$ cat src/rtl/keypad_nav_encoder.sv
// Five-button keypad navigator: debounced buttons move a cursor over a ROWS x COLS
// virtual keypad with direction auto-repeat; the centre button emits the key under the cursor.
//
// state    | meaning
// R_IDLE   | no direction being repeated
// R_DELAY  | latched direction held, waiting REPEAT_DELAY before first repeat
// R_REPEAT | latched direction still held, repeating every REPEAT_RATE cycles
module keypad_nav_encoder #(
   parameter int ROWS            = 4,
   parameter int COLS            = 5,
   parameter int DEBOUNCE_CYCLES = 100000,
   parameter int REPEAT_DELAY    = 50000000,
   parameter int REPEAT_RATE     = 10000000
) (
   input  logic       clk,
   input  logic       reset,
   input  logic       btnU,
   input  logic       btnD,
   input  logic       btnL,
   input  logic       btnR,
   input  logic       btnC,
   output logic [4:0] key_code,
   output logic       key_valid,
   output logic [2:0] cursor_row,
   output logic [2:0] cursor_col
);

   localparam int DW      = (DEBOUNCE_CYCLES > 2) ? $clog2(DEBOUNCE_CYCLES) : 1;
   localparam int RPT_MAX = (REPEAT_DELAY > REPEAT_RATE) ? REPEAT_DELAY : REPEAT_RATE;
   localparam int RW      = (RPT_MAX > 2) ? $clog2(RPT_MAX) : 1;

   localparam logic [DW-1:0] DEB_LAST   = DW'(DEBOUNCE_CYCLES - 1);
   localparam logic [RW-1:0] DELAY_LAST = RW'(REPEAT_DELAY - 1);
   localparam logic [RW-1:0] RATE_LAST  = RW'(REPEAT_RATE - 1);
   localparam logic [2:0]    ROW_LAST   = 3'(ROWS - 1);
   localparam logic [2:0]    COL_LAST   = 3'(COLS - 1);
   localparam logic [4:0]    COLS_W     = 5'(COLS);

   typedef enum logic [1:0] {R_IDLE, R_DELAY, R_REPEAT} rpt_state_t;

   // bit order: 0=U 1=D 2=L 3=R 4=C
   logic [4:0] raw;
   logic [4:0] s1_q, s1_d, s2_q, s2_d;
   logic [4:0] lvl_q, lvl_d, lvl_dly_q, lvl_dly_d, press_q, press_d;
   logic [DW-1:0] cnt_q [5];
   logic [DW-1:0] cnt_d [5];

   rpt_state_t    state_q, state_d;
   logic [1:0]    dir_q, dir_d;
   logic [RW-1:0] rcnt_q, rcnt_d;
   logic [3:0]    syn, evt;
   logic          dir_held;

   logic [2:0] row_q, row_d, col_q, col_d;
   logic [4:0] key_code_q, key_code_d;
   logic       key_valid_q, key_valid_d;

   assign raw = {btnC, btnR, btnL, btnD, btnU};

   always_comb begin
      s1_d      = raw;
      s2_d      = s1_q;
      lvl_d     = lvl_q;
      lvl_dly_d = lvl_q;
      press_d   = lvl_q & ~lvl_dly_q;
      for (int i = 0; i < 5; i++) begin
         cnt_d[i] = cnt_q[i];
         if (s2_q[i] == lvl_q[i]) begin
            cnt_d[i] = '0;
         end else if (cnt_q[i] == DEB_LAST) begin
            lvl_d[i] = ~lvl_q[i];
            cnt_d[i] = '0;
         end else begin
            cnt_d[i] = cnt_q[i] + DW'(1);
         end
      end
   end

   // A synthetic event is produced even when a new press arrives the same cycle,
   // so an opposite-direction press can cancel it in the cursor logic.
   always_comb begin
      state_d  = state_q;
      dir_d    = dir_q;
      rcnt_d   = rcnt_q;
      syn      = '0;
      dir_held = lvl_q[dir_q];
      case (state_q)
         R_DELAY: begin
            if (rcnt_q == DELAY_LAST) begin
               syn[dir_q] = 1'b1;
               state_d    = R_REPEAT;
               rcnt_d     = '0;
            end else begin
               rcnt_d = rcnt_q + RW'(1);
            end
         end
         R_REPEAT: begin
            if (rcnt_q == RATE_LAST) begin
               syn[dir_q] = 1'b1;
               rcnt_d     = '0;
            end else begin
               rcnt_d = rcnt_q + RW'(1);
            end
         end
         default: ;
      endcase
      if (!dir_held) begin
         state_d = R_IDLE;
         rcnt_d  = '0;
         syn     = '0;
      end
      if (|press_q[3:0]) begin
         state_d = R_DELAY;
         rcnt_d  = '0;
         if (press_q[0])      dir_d = 2'd0;
         else if (press_q[1]) dir_d = 2'd1;
         else if (press_q[2]) dir_d = 2'd2;
         else                 dir_d = 2'd3;
      end
   end

   always_comb begin
      evt   = press_q[3:0] | syn;
      row_d = row_q;
      col_d = col_q;
      if (evt[0] && !evt[1])      row_d = (row_q == 3'd0) ? ROW_LAST : row_q - 3'd1;
      else if (evt[1] && !evt[0]) row_d = (row_q == ROW_LAST) ? 3'd0 : row_q + 3'd1;
      if (evt[2] && !evt[3])      col_d = (col_q == 3'd0) ? COL_LAST : col_q - 3'd1;
      else if (evt[3] && !evt[2]) col_d = (col_q == COL_LAST) ? 3'd0 : col_q + 3'd1;
      key_valid_d = press_q[4];
      key_code_d  = key_code_q;
      if (press_q[4]) key_code_d = 5'(row_q) * COLS_W + 5'(col_q);
   end

   always_ff @(posedge clk) begin
      if (!reset) begin
         s1_q        <= '0;
         s2_q        <= '0;
         lvl_q       <= '0;
         lvl_dly_q   <= '0;
         press_q     <= '0;
         for (int i = 0; i < 5; i++) cnt_q[i] <= '0;
         state_q     <= R_IDLE;
         dir_q       <= '0;
         rcnt_q      <= '0;
         row_q       <= '0;
         col_q       <= '0;
         key_code_q  <= '0;
         key_valid_q <= 1'b0;
      end else begin
         s1_q        <= s1_d;
         s2_q        <= s2_d;
         lvl_q       <= lvl_d;
         lvl_dly_q   <= lvl_dly_d;
         press_q     <= press_d;
         for (int i = 0; i < 5; i++) cnt_q[i] <= cnt_d[i];
         state_q     <= state_d;
         dir_q       <= dir_d;
         rcnt_q      <= rcnt_d;
         row_q       <= row_d;
         col_q       <= col_d;
         key_code_q  <= key_code_d;
         key_valid_q <= key_valid_d;
      end
   end

   assign key_code   = key_code_q;
   assign key_valid  = key_valid_q;
   assign cursor_row = row_q;
   assign cursor_col = col_q;

endmodule
$ cat config.mk
export PLATFORM = ihp-sg13g2
export DESIGN_NAME = keypad_nav_encoder
export DESIGN_NICKNAME = d
export VERILOG_FILES = /design/src/rtl/keypad_nav_encoder.sv
export SDC_FILE = /design/constraint.sdc
export NUM_CORES = 1
export LEC_CHECK = 0
export BUFFER_PORTS_ARGS = -buffer_cell sg13g2_buf_1
export CORE_MARGIN = 22
export CORE_UTILIZATION = 51
export DETAILED_ROUTE_END_ITERATION = 8
export HOLD_SLACK_MARGIN = 0.15
export PLACE_DENSITY = 0.7
export SYNTH_ARGS = -nofsm -noshare
export SYNTH_HDL_FRONTEND = slang
export SYNTH_SLANG_ARGS = --single-unit
$ cat constraint.sdc
create_clock -name clk -period 2.7 [get_ports clk]
set_input_delay 0.27 -clock clk [delete_from_list [all_inputs] [get_ports clk]]
set_output_delay 0.27 -clock clk [all_outputs]
set_load 0.005 [all_outputs]
; Yosys cells after proc, flatten, opt, wreduce, memory -nomap -nowiden
; Memories as Yosys holds them, arrays and structs flattened.
; Index checks and enable logic that the tools add are counted.
[classes]
n_lt_le_gt_ge = 3
multipliers = 1
reduce_logical = 23
n_eq_ne = 18
mux = 43
add_sub_neg = 11
bitwise_logic = 20
[op_table]
columns = op, n
row1 = two-way mux 17 bit, 15
row2 = adder 17 x 1 -> 17 bit (second input constant), 5
row3 = equality test 17 bit (second input constant), 5
row4 = two-way mux 26 bit, 2
row5 = one-hot mux 26 bit (2 select lines), 1
row6 = adder 26 x 1 -> 26 bit (second input constant), 1
row7 = equality test 26 x 24 -> 1 bit (second input constant), 1
row8 = equality test 26 bit (second input constant), 1
row9 = two-way mux 3 bit, 8
row10 = AND reduction 2 bit, 7
row11 = two-way mux 4 bit, 3
row12 = inverter 1 bit, 12
row13 = two-way mux 1 bit, 9
row14 = one-hot mux 4 bit (2 select lines), 1
row15 = adder 3 x 1 -> 3 bit (second input constant), 2
row16 = logical NOT 3 bit, 2
row17 = inequality test 3 x 1 -> 1 bit (second input constant), 2
row18 = nonzero test 2 bit, 3
row19 = OR reduction 6 bit, 1
row20 = subtractor 3 x 1 -> 3 bit (second input constant), 2
row21 = adder 5 x 3 -> 5 bit, 1
row22 = bitwise AND 5 bit, 1
row23 = equality test 1 bit, 5
row24 = logical AND 1 bit, 5
row25 = other kinds (16), 24
[word_totals]
out_inout_bits = 12
regBits = 67
elab_cells = 137
mem_count = 1
ram_bits = 85
in_bits = 7
[memory_table]
columns = memory, words, width, rd, rd_clocked_by_memory_dff, wr, line_no
row1 = cnt_q, 5, 17, 5, 0, 5, 45  ; logic [DW-1:0] cnt_q [5];

; Depth between registers and ports, before layout
; Gate-level depths: netlist of run 1.
[depth]
ltp_word = 12
ltp_mapped = 9
mapped_depth_nobuf = 7

; Worst setup path before layout of run 1
; Ideal clock, no wire load.
[synth_path]
kind = reg-to-reg
startpoint = register rcnt_q[1]
endpoint = register rcnt_q[23]
path_stages_with_launch = 9
setup_ns = 0.117
required_ns = 2.583
t_arrival_ns = 1.394
synth_period_minus_slack_ns = 1.511
n_path_buf = 1
setup_slack_ns = 1.189
cell_sequence = dfrbpq_1 > and4_2 > and4_1 > buf_8 > nand4_1 > nor4_2 > nand4_1 > xnor2_1 > and2_1
[synth_via]
elab_chain_cells = 3
elab_cells_between_ends = 6
cone_classes = add/sub (1) / eq/ne (2) / mux (3)
[synth_rtl]
columns = element, line_no
row1 = start: declaration, 50  ; logic [RW-1:0] rcnt_q, rcnt_d;
row2 = start signal: assignment, 159  ; rcnt_q <= rcnt_d;
row3 = "adder 26 x 1 -> 26 bit, or another cell as far along", "94, 102"
row4 = two-way mux 26 bit (on tied branches), "98, 89"
row5 = one-hot mux 26 bit (2 select lines) *, 87  ; case (state_q)
; Every way passes the cells marked *; elsewhere a longest branch is shown, timed or not.
; A chain may end at the register's enable or synchronous reset.

; Worst setup path in the final report of run 1
[layout_path]
startpoint = register rcnt_q[19]
endpoint = register row_q[2] (netlist: cursor_row[2])
[layout_via]
elab_chain_cells = 8
elab_cells_between_ends = 13
cone_classes = eq/ne (2) / mux (5) / bitwise (1) / reduce/logical (5)
[layout_rtl]
columns = element, line_no
row1 = equality test 26 x 24 -> 1 bit / equality test 26 bit (equally long branches), "98, 89"
row2 = two-way mux 4 bit (on tied branches), "98, 89"
row3 = one-hot mux 4 bit (2 select lines) *, 87
row4 = two-way mux 4 bit *, 107  ; if (!dir_held) begin
row5 = bitwise OR 4 bit *, 123  ; evt = press_q[3:0] | syn;
row6 = logical NOT 1 bit (on tied branches), "126, 127"
row7 = logical AND 1 bit (on tied branches), "126, 127"
row8 = two-way mux 3 bit / nonzero test 2 bit (equally long branches), n/a
row9 = end signal: assignment, 160  ; row_q <= row_d;
row10 = end: declaration, 54  ; logic [2:0] row_q, row_d, col_q, col_d;
; Marked as above.

==> results of run 1 <==
-- metal layers --
layer	track usage [%]	part of all wire (%)	vias to the layer above
Metal5	0	0	-
Metal4	0	1.3	0
Metal3	9.17	42	33
Metal2	14.7	56	2118
Metal1	-	-	2942
-- Yosys cell counts --
cell        n  area (µm²)
and2_1     46         417
buf_2       1        9.07
buf_8       2        47.2
nand2b_1   12         109
mux2_1      4        72.6
a21oi_1    20         181
xor2_1     67         973
o21ai_1    14         127
buf_1      38         276
inv_1      16        87.1
nand2_1    69         501
nor2_2      1        10.9
nand3_1    32         290
nor4_1     12         131
buf_4       3        43.5
and3_1      5        63.5
nand3b_1    1        12.7
or3_1       1        12.7
nor2b_1    17         154
nor4_2      3        65.3
nor3_1     24         218
or2_1      12         109
a21o_1      2        25.4
nor2_1    127         922
a221oi_1    3        43.5
a22oi_1     4        43.4
tiehi       1        7.26
and4_2      1        16.3
and4_1     17         247
nand4_1    18         196
dfrbpq_1  152        7450
xnor2_1    50         726
-- layout make-up --
cell class                      instances  share of cell area [%]
Tie cell                              152                    6.79
Clock inverter                          8                   0.268
Clock buffer                           49                    9.26
Inverter                               16                   0.536
Multi-Input combinational cell        562                    34.9
Sequential cell                       152                    45.8
Timing Repair Buffer                   48                    2.42
-- report_power, final --
part | internal [mW] | switching, mW
combinational | 0.0123 | 0.0391
sequential | 3.06 | 0.00343
clock | 1.76 | 0.760
total | 4.84 | 0.802
-- cell usage in the layout (no fill, tap or decap), drive strengths merged --
cell type | synthesis | routed
nand2b | 12 | 12
nor4 | 15 | 15
nand3 | 32 | 32
and2 | 46 | 46
mux2 | 4 | 4
buf | 44 | 92
nand4 | 18 | 18
nor3 | 24 | 24
or3 | 1 | 1
nor2b | 17 | 17
and4 | 18 | 18
xor2 | 67 | 67
o21ai | 14 | 14
dlygate4sd3 | 0 | 5
nor2 | 128 | 128
dfrbpq | 152 | 152
or2 | 12 | 12
and3 | 5 | 5
a22oi | 4 | 4
xnor2 | 50 | 50
a21o | 2 | 2
nand3b | 1 | 1
inv | 16 | 24
nand2 | 69 | 69
tiehi | 1 | 152
a21oi | 20 | 20
a221oi | 3 | 3
-- metrics by stage --
stage | worst slack [ns] | cells | area [µm²] | power, mW | hold slack, ns
floorplan | 1.19 | 926 | 14700 | 3.12 | 0.214
global route | 0.779 | 987 | 16200 | 5.79 | 0.207
global placement | 1.06 | 925 | 14600 | 3.13 | 0.217
detailed placement | 1.00 | 925 | 14600 | 3.13 | 0.218
finish | 0.985 | 987 | 16200 | 5.64 | 0.206
CTS | 0.989 | 987 | 16200 | 5.68 | 0.203
-- sequential cells by signal (all words and copies together) (netlist names) --
signal	flops
cnt_q	85
rcnt_q	26
key_code	5
lvl_dly_d	5
lvl_dly_q	5
press_q	5
s1_q	5
s2_q	5
cursor_col	3
cursor_row	3
dir_q	2
state_q	2
key_valid	1
-- worst paths after layout --
check / start / to / cells after the start
worst min register to register: lvl_dly_q[0] / press_q[0] / 1
worst max register to register: rcnt_q[19] / cursor_row[2] / 7
worst max-delay path: rcnt_q[19] / cursor_row[2] / 7
worst min-delay path: reset / lvl_dly_q[0] / 2
-- kinds of logic after synthesis --
logic type	Yosys count	synth area share (%)
xor gates and xnor gates	117	12.5
other	1	0.0534
muxes	4	0.534
buffers and inverters	60	3.41
and+or+nand+nor	398	25.6
DFF	152	54.8
AOI/OAI and AO/OA	43	3.10
-- critical path, cell delays in order (launching register included) --
cell      delay [ns]
dfrbpq_1        0.24
inv_1           0.09
nor4_2          0.27
nand3_1         0.21
nor4_2          0.32
mux2_1          0.23
and3_1          0.09
nor4_1          0.12
==> results.cfg, run 1 <==
[outcome]
status = finished, violations left
violations = fanout limit

[clock_tree]
post-cts-setup-buffer-count = 0
post_cts_resized = 0
clk_path_buf_depth = 3
cts.clk_slew.worst_paths_ns = 0.03
clk_latency_ns = 0.37
htreeDepth = 5
clock_sinks = 152
numCtsBuffers = 49
root_buffer = buf_8
hold_buffers = 5
cts_tree = done

[global_route]
overflow = 0
grt_antenna_before_repair = 0
grt_usage_pct = 5.81
grt_pass1_vias = 5294
grt_pass1_wl_um = 29700
grt_max_degree = 17

[job]
cap_violations = 0

[final_layout]
multiInputGateArea_mm2 = 0.00567
area_growth_syn_to_layout_pct = 19.6
final_util_pct = 62.9
fin_nets = 988
fillCellCount = 1341
ff_latch_area_mm2 = 0.00745
drive_gt1_share_pct = 5.47
antenna_cells = 0

[logic_synthesis]
yosysUniqueCellTypes = 32
synth_area_mm2 = 0.0136
ys_seq_area_share_pct = 54.8
syn_avg_cell_area_um2 = 17.5
postSynthCellCount = 775
synth-seq-cells = 152
ys_warn_count = 2

[drt]
wirelength_um = 17700
ant_nets = 0
dr.pass1.iters = 4
wl_metal3_um = 7460
drc = 0
initialDrtViolationCount = 215
vias_per_cell = 5.16
wl_per_cell_um = 17.9
wl_metal4_um = 226
vias = 5093
wl_metal2_um = 9980

[sta]
drv_fanout = 1
rsz0062_at_grt = false
tightestPinTransition_ns = 0.345
finalCritPeriodShare_pct = 63.5
timing.final.crit_period_ns = 1.71
hold_viol = 0
finClkSkew_ns = 0.00382
setup_tns_ns = 0
finalSetupViolations = 0
slew_headroom_pct = 86.2
fmax_mhz = 583
slew_violations = 0

[placed_design]
gp_congestion = 0.483
post-dp-hpwl_um = 12700
numPortBuffers = 18

[worst_hold_path]
min-delay-path-class = in -> reg

[setup_path]
crit_path_start_kind = register
critical_path_class = reg -> reg
cp.required_ns = 2.93
worst-endpoint-arrival_ns = 1.94
r2r_slack_ns = 0.99
crit_path_end_kind = register
crit_path_max_fanout = 7

[pwr]
leakagePower_nw = 672
p_per_area_mw_per_mm2 = 347
irDropWorstVdd_mv = 9.57

[die]
floorplan.initialDensity_pct = 52.6
coreArea_mm2 = 0.0258
fp.dieArea_mm2 = 0.0429
fp.dieH_um = 207
die_w_um = 207
boundaryPins = 19
rows = 42
nWellTaps = 0
Note: power is estimated with default switching activity, not from simulation.
==> run 2: changes to the inputs <==
Settings changed: ABC_AREA from default to 1, PLACE_DENSITY 0.7 to 0.73.
Clock period 2.7 ns to 1.38 ns, I/O delays scaled along.
==> results.cfg, run 2 <==
[outcome]
status = finished, violations left
violations = fanout limit, setup timing

[global_route]
grt_pass1_vias = 5739
grt_antenna_before_repair = 0
grt_pass1_wl_um = 31100
grt_usage_pct = 6.09
overflow = 0
grt_max_degree = 17

[setup_path]
r2r_slack_ns = -0.07
crit_path_max_fanout = 4
timing.rr.end = cnt_q[0][16]
critical_path_class = reg -> reg
crit_path_end_kind = register
crit_path_top_delay_cell = dfrbpq_2
worst-endpoint-arrival_ns = 1.70
timing.rr.start = cnt_q[0][0]
cp-startpoint = cnt_q[0][0]
cp_common_cell = nor3_2
max_stage_delay_ns = 0.19
crit_path_start_kind = register
path_cells = nand2_2 > nor3_2 > nand4_1 > nor3_2 > nand4_1 > nor3_2 > nand2_2 > nor2b_2 > nor2_2 > nor2_2
r2r_cells = 10
cp.required_ns = 1.63

[logic_synthesis]
ys_warn_count = 2
synth_commonest_cells = nor2_1 (160), dfrbpq_1 (152), inv_1 (133)
yosysMostFrequentCell = nor2_1
syn_avg_cell_area_um2 = 15.4
synth-seq-cells = 152
synth_area_mm2 = 0.0132
yosysUniqueCellTypes = 26
synth_top_area_share_pct = 56.5
postSynthCellCount = 855
ys_seq_area_share_pct = 56.5
yosysTopAreaCell = dfrbpq_1
synth_area_leaders = dfrbpq_1 (56%), nor2_1 (8.8%), nor3_1 (7.5%), inv_1 (5.5%), nand2_1 (5.2%)
ys.flop_type = dfrbpq_1

[placed_design]
post-dp-hpwl_um = 13400
dp_slack_ns = -0.110
postPlaceCellArea_mm2 = 0.0149
numPortBuffers = 18
gp_congestion = 0.483

[die]
die_w_um = 205
fp.dieH_um = 205
coreArea_mm2 = 0.0255
nWellTaps = 0
boundaryPins = 19
rows = 42
fp.dieArea_mm2 = 0.0420
floorplan.initialDensity_pct = 51.8

[pwr]
p_per_area_mw_per_mm2 = 634
leakagePower_nw = 596
irDropWorstVdd_mv = 7.08

[final_layout]
area_growth_syn_to_layout_pct = 32.2
largest_reg_flops = 85
final_util_pct = 68.5
mostFrequentLayoutCells = tiehi (152), nor2_1 (140), dfrbpq_1 (131)
fin_area_mm2 = 0.0174
drive_gt1_share_pct = 18.2
final_common_cell = tiehi
antenna_cells = 0
fin_nets = 1200
top_register = cnt_q
largest_registers = cnt_q x85, rcnt_q x26

[worst_hold_path]
whs_path_depth = 1
min-delay-path-class = reg -> reg
holdCritStartpoint = lvl_dly_q[1]
hold_end = press_q[1]

[drt]
wl_per_cell_um = 16.5
drc = 0
ant_nets = 0
vias = 5957
dr.pass1.iters = 4
initialDrtViolationCount = 262
wl_metal3_um = 7460
wirelength_um = 19800
wl_metal4_um = 263
vias_per_cell = 4.97
maxUsedRoutingLayer = Metal4
wl_metal2_um = 12000

[sta]
finClkSkew_ns = 0.00533
hold_slack_ns = 0.228
drv_fanout = 1
finalCritPeriodShare_pct = 105
tightestPinTransition_ns = 0.318
hold_viol = 0
fmax_mhz = 689
timing.final.crit_period_ns = 1.45
slew_headroom_pct = 87.3
setup_slack_ns = -0.0704
finalSetupViolations = 8
slew_violations = 0
rsz0062_at_grt = true

[clock_tree]
numCtsBuffers = 49
clk_latency_ns = 0.37
cts.clk_slew.worst_paths_ns = 0.03
clock_sinks = 152
clk_path_buf_depth = 3
cts_tree = done
htreeDepth = 5
root_buffer = buf_8

[job]
cap_violations = 0
[run 2: cells by family after synthesis]
logic type	Yosys count	share of synthesized area, %
xor gates and xnor gates	16	1.76
buffers and inverters	153	6.59
AOI/OAI and AO/OA	55	3.80
other	1	0.0550
and+or+nand+nor	478	31.3
DFF	152	56.5
[run 2: worst max-delay path by stage]
stage / endpoint / slack [ns] / cells past startpoint
floorplan: cnt_q[0][33] / 0.01 / 10
global placement: cursor_row[0] / -0.007 / 14
detailed placement: cursor_row[2] / -0.11 / 14
CTS: cursor_row[2] / 0.0004 / 14
global route: cursor_row[2] / -0.20 / 12
finish: cnt_q[0][16] / -0.07 / 10
[run 2: stage by stage]
stage / power, mW / std cells / setup TNS (ns)
after global routing: 11.3 / 1199 / -3.24
after global placement: 6.13 / 1087 / -0.0114
after floorplan: 6.11 / 1006 / 0
after CTS: 11.1 / 1159 / 0
final: 11.1 / 1199 / -0.373
after detailed placement: 6.13 / 1087 / -0.409
[run 2: power breakdown]
| part | total (mW) | internal [mW] | switching (mW) |
|---|---|---|---|
| clock | 4.93 | 3.45 | 1.48 |
| sequential | 6.00 | 5.99 | 0.00573 |
| combinational | 0.124 | 0.0385 | 0.0855 |
| total | 11.1 | 9.48 | 1.57 |
[run 2: layout make-up]
cell class	instances	area, µm²
tie cells	152	1100
flip-flops and latches	152	7480
clock inverters	8	43.5
clock buffers	49	1500
repair buffers	153	1320
inverters	136	769
multi-input cells	549	5210
fillers	1247	8020
[run 2: what timing repair did]
| action | in CTS | in global routing |
|---|---|---|
| setup buffers | 4 | 40 |
| gates resized for setup | 13 | 103 |
| endpoints found under the hold margin | 20 | 0 |
| hold buffers | 11 | 0 |
| setup endpoints to repair | 11 | 75 |
| pin swaps | 4 | 45 |
[run 2: worst max-delay path, delay by kind of cell, from the launching register on]
family,cells,cell delay (ns)
DFF,1,0.19
and+or+nand+nor,10,1.13
[run 2: routing by layer]
layer   up-vias  GRT usage [%]
Metal1     3388              -
Metal2     2497           16.2
Metal3       72           8.98
Metal4        0              0
Metal5        -              0
==> run 3: changes to the inputs <==
Clock period 1.38 ns to 1.3 ns, I/O delays scaled along.
==> results.cfg, run 3 (synthesis results as in run 2) <==
[outcome]
status = finished, violations left
violations = fanout limit, setup timing

[placed_design]
gp_congestion = 0.482
dp_slack_ns = -0.151
numPortBuffers = 18
postPlaceCellArea_mm2 = 0.0154
dp.cells = 1142
post-dp-hpwl_um = 14200

[pwr]
p_per_area_mw_per_mm2 = 657
leakagePower_nw = 582
power_mw = 11.7
irDropWorstVdd_mv = 16.1

[drt]
wl_per_cell_um = 17.1
wl_metal3_um = 7890
vias = 6370
dr.pass1.iters = 4
wl_metal2_um = 12600
vias_per_cell = 5.10
drc = 0
wl_metal4_um = 852
initialDrtViolationCount = 323
ant_nets = 0
wirelength_um = 21300

[setup_path]
crit_path_max_fanout = 5
cp.required_ns = 1.54
crit_path_end_kind = register
timing.rr.end = cursor_row[0]
r2r_slack_ns = -0.14
crit_path_start_kind = register
worst-endpoint-arrival_ns = 1.69
critical_path_class = reg -> reg
timing.rr.start = rcnt_q[18]
r2r_cells = 13

[global_route]
grt_pass1_vias = 6178
overflow = 0
grt_usage_pct = 6.63
grt_antenna_before_repair = 0
grt_pass1_wl_um = 33900
grt_max_degree = 17

[sta]
setup_slack_ns = -0.144
drv_fanout = 1
finalCritPeriodShare_pct = 111
slew_headroom_pct = 91.0
rsz0062_at_grt = true
tightestPinTransition_ns = 0.226
finClkSkew_ns = 0.00469
finalSetupViolations = 29
timing.final.crit_period_ns = 1.44
slew_violations = 0
hold_viol = 0
fmax_mhz = 693

[clock_tree]
clk_latency_ns = 0.37
htreeDepth = 5
cts_tree = done
clk_path_buf_depth = 3
clock_sinks = 152
numCtsBuffers = 49
root_buffer = buf_8
cts.clk_slew.worst_paths_ns = 0.03

[worst_hold_path]
holdCritStartpoint = reset
whs_path_depth = 4
hold_end = state_q[1]
min-delay-path-class = in -> reg

[final_layout]
top_register = cnt_q
largest_reg_flops = 85
fin_area_mm2 = 0.0179
fin_cells = 1250
mostFrequentLayoutCells = buf_1 (172), tiehi (152), nor2_1 (130)
largest_registers = cnt_q x85, rcnt_q x26
antenna_cells = 0
final_util_pct = 70.2
fin_nets = 1250
drive_gt1_share_pct = 19.6
final_common_cell = buf_1
area_growth_syn_to_layout_pct = 35.5

[job]
cap_violations = 0

[die]
fp.dieH_um = 205
rows = 42
floorplan.initialDensity_pct = 51.8
die_w_um = 205
boundaryPins = 19
fp.dieArea_mm2 = 0.0420
coreArea_mm2 = 0.0255
nWellTaps = 0
[run 3: worst max-delay path, cell delays in order (launching register included)]
cell      delay (ns)
dfrbpq_1        0.18
inv_2           0.04
nand2_2         0.06
nor2_2          0.07
nand3_1         0.14
nor2b_2         0.09
nand3_1         0.13
nand2_2         0.09
nand2_2         0.08
o21ai_1         0.11
nand2_2         0.11
nand2_2         0.07
xnor2_1         0.09
nor2_2          0.07
[run 3: cell type report]
type,instances,area [µm²]
fillers,1163,7570
inverters,136,784
tie cells,152,1100
repair buffers,203,1680
clock inverters,8,43.5
multi-input cells,549,5270
flip-flops and latches,152,7490
clock buffers,50,1510
[run 3: metal layers]
layer | share of wire [%] | track usage [%]
Metal4 | 4.0 | 0.0530
Metal2 | 59 | 17.9
Metal3 | 37 | 9.52
Metal5 | 0.089 | 0
[run 3: timing repair]
item / CTS / global route
setup endpoints to repair: 20 / 101
endpoints found under the hold margin: 5 / 0
hold buffers: 5 / 0
resized for setup: 46 / 91
pin swaps: 23 / 38
setup buffers: 24 / 37
[run 3: how the worst max path moves through the flow]
stage / slack, ns / cells after the start / endpoint / startpoint
global route: -0.31 / 11 / cursor_row[0] / rcnt_q[12]
global placement: -0.07 / 14 / cursor_row[2] / rcnt_q[9]
CTS: -0.08 / 12 / cursor_row[0] / rcnt_q[21]
finish: -0.14 / 13 / cursor_row[0] / rcnt_q[18]
detailed placement: -0.15 / 14 / cursor_row[2] / rcnt_q[22]
floorplan: -0.06 / 10 / cnt_q[0][16] / cnt_q[0][1]
[run 3: per-stage QoR]
step | setup TNS [ns] | hold WS, ns
finish | -1.62 | 0.162
floorplan | -0.365 | 0.213
CTS | -0.393 | 0.158
detailed placement | -1.04 | 0.225
global route | -5.78 | 0.194
global placement | -0.337 | 0.222
[run 3: power breakdown]
group	internal, mW	total [mW]	switching [mW]
logic	0.0337	0.125	0.0915
clock network	3.67	5.26	1.59
registers	6.36	6.37	0.00564
total	10.1	11.7	1.68
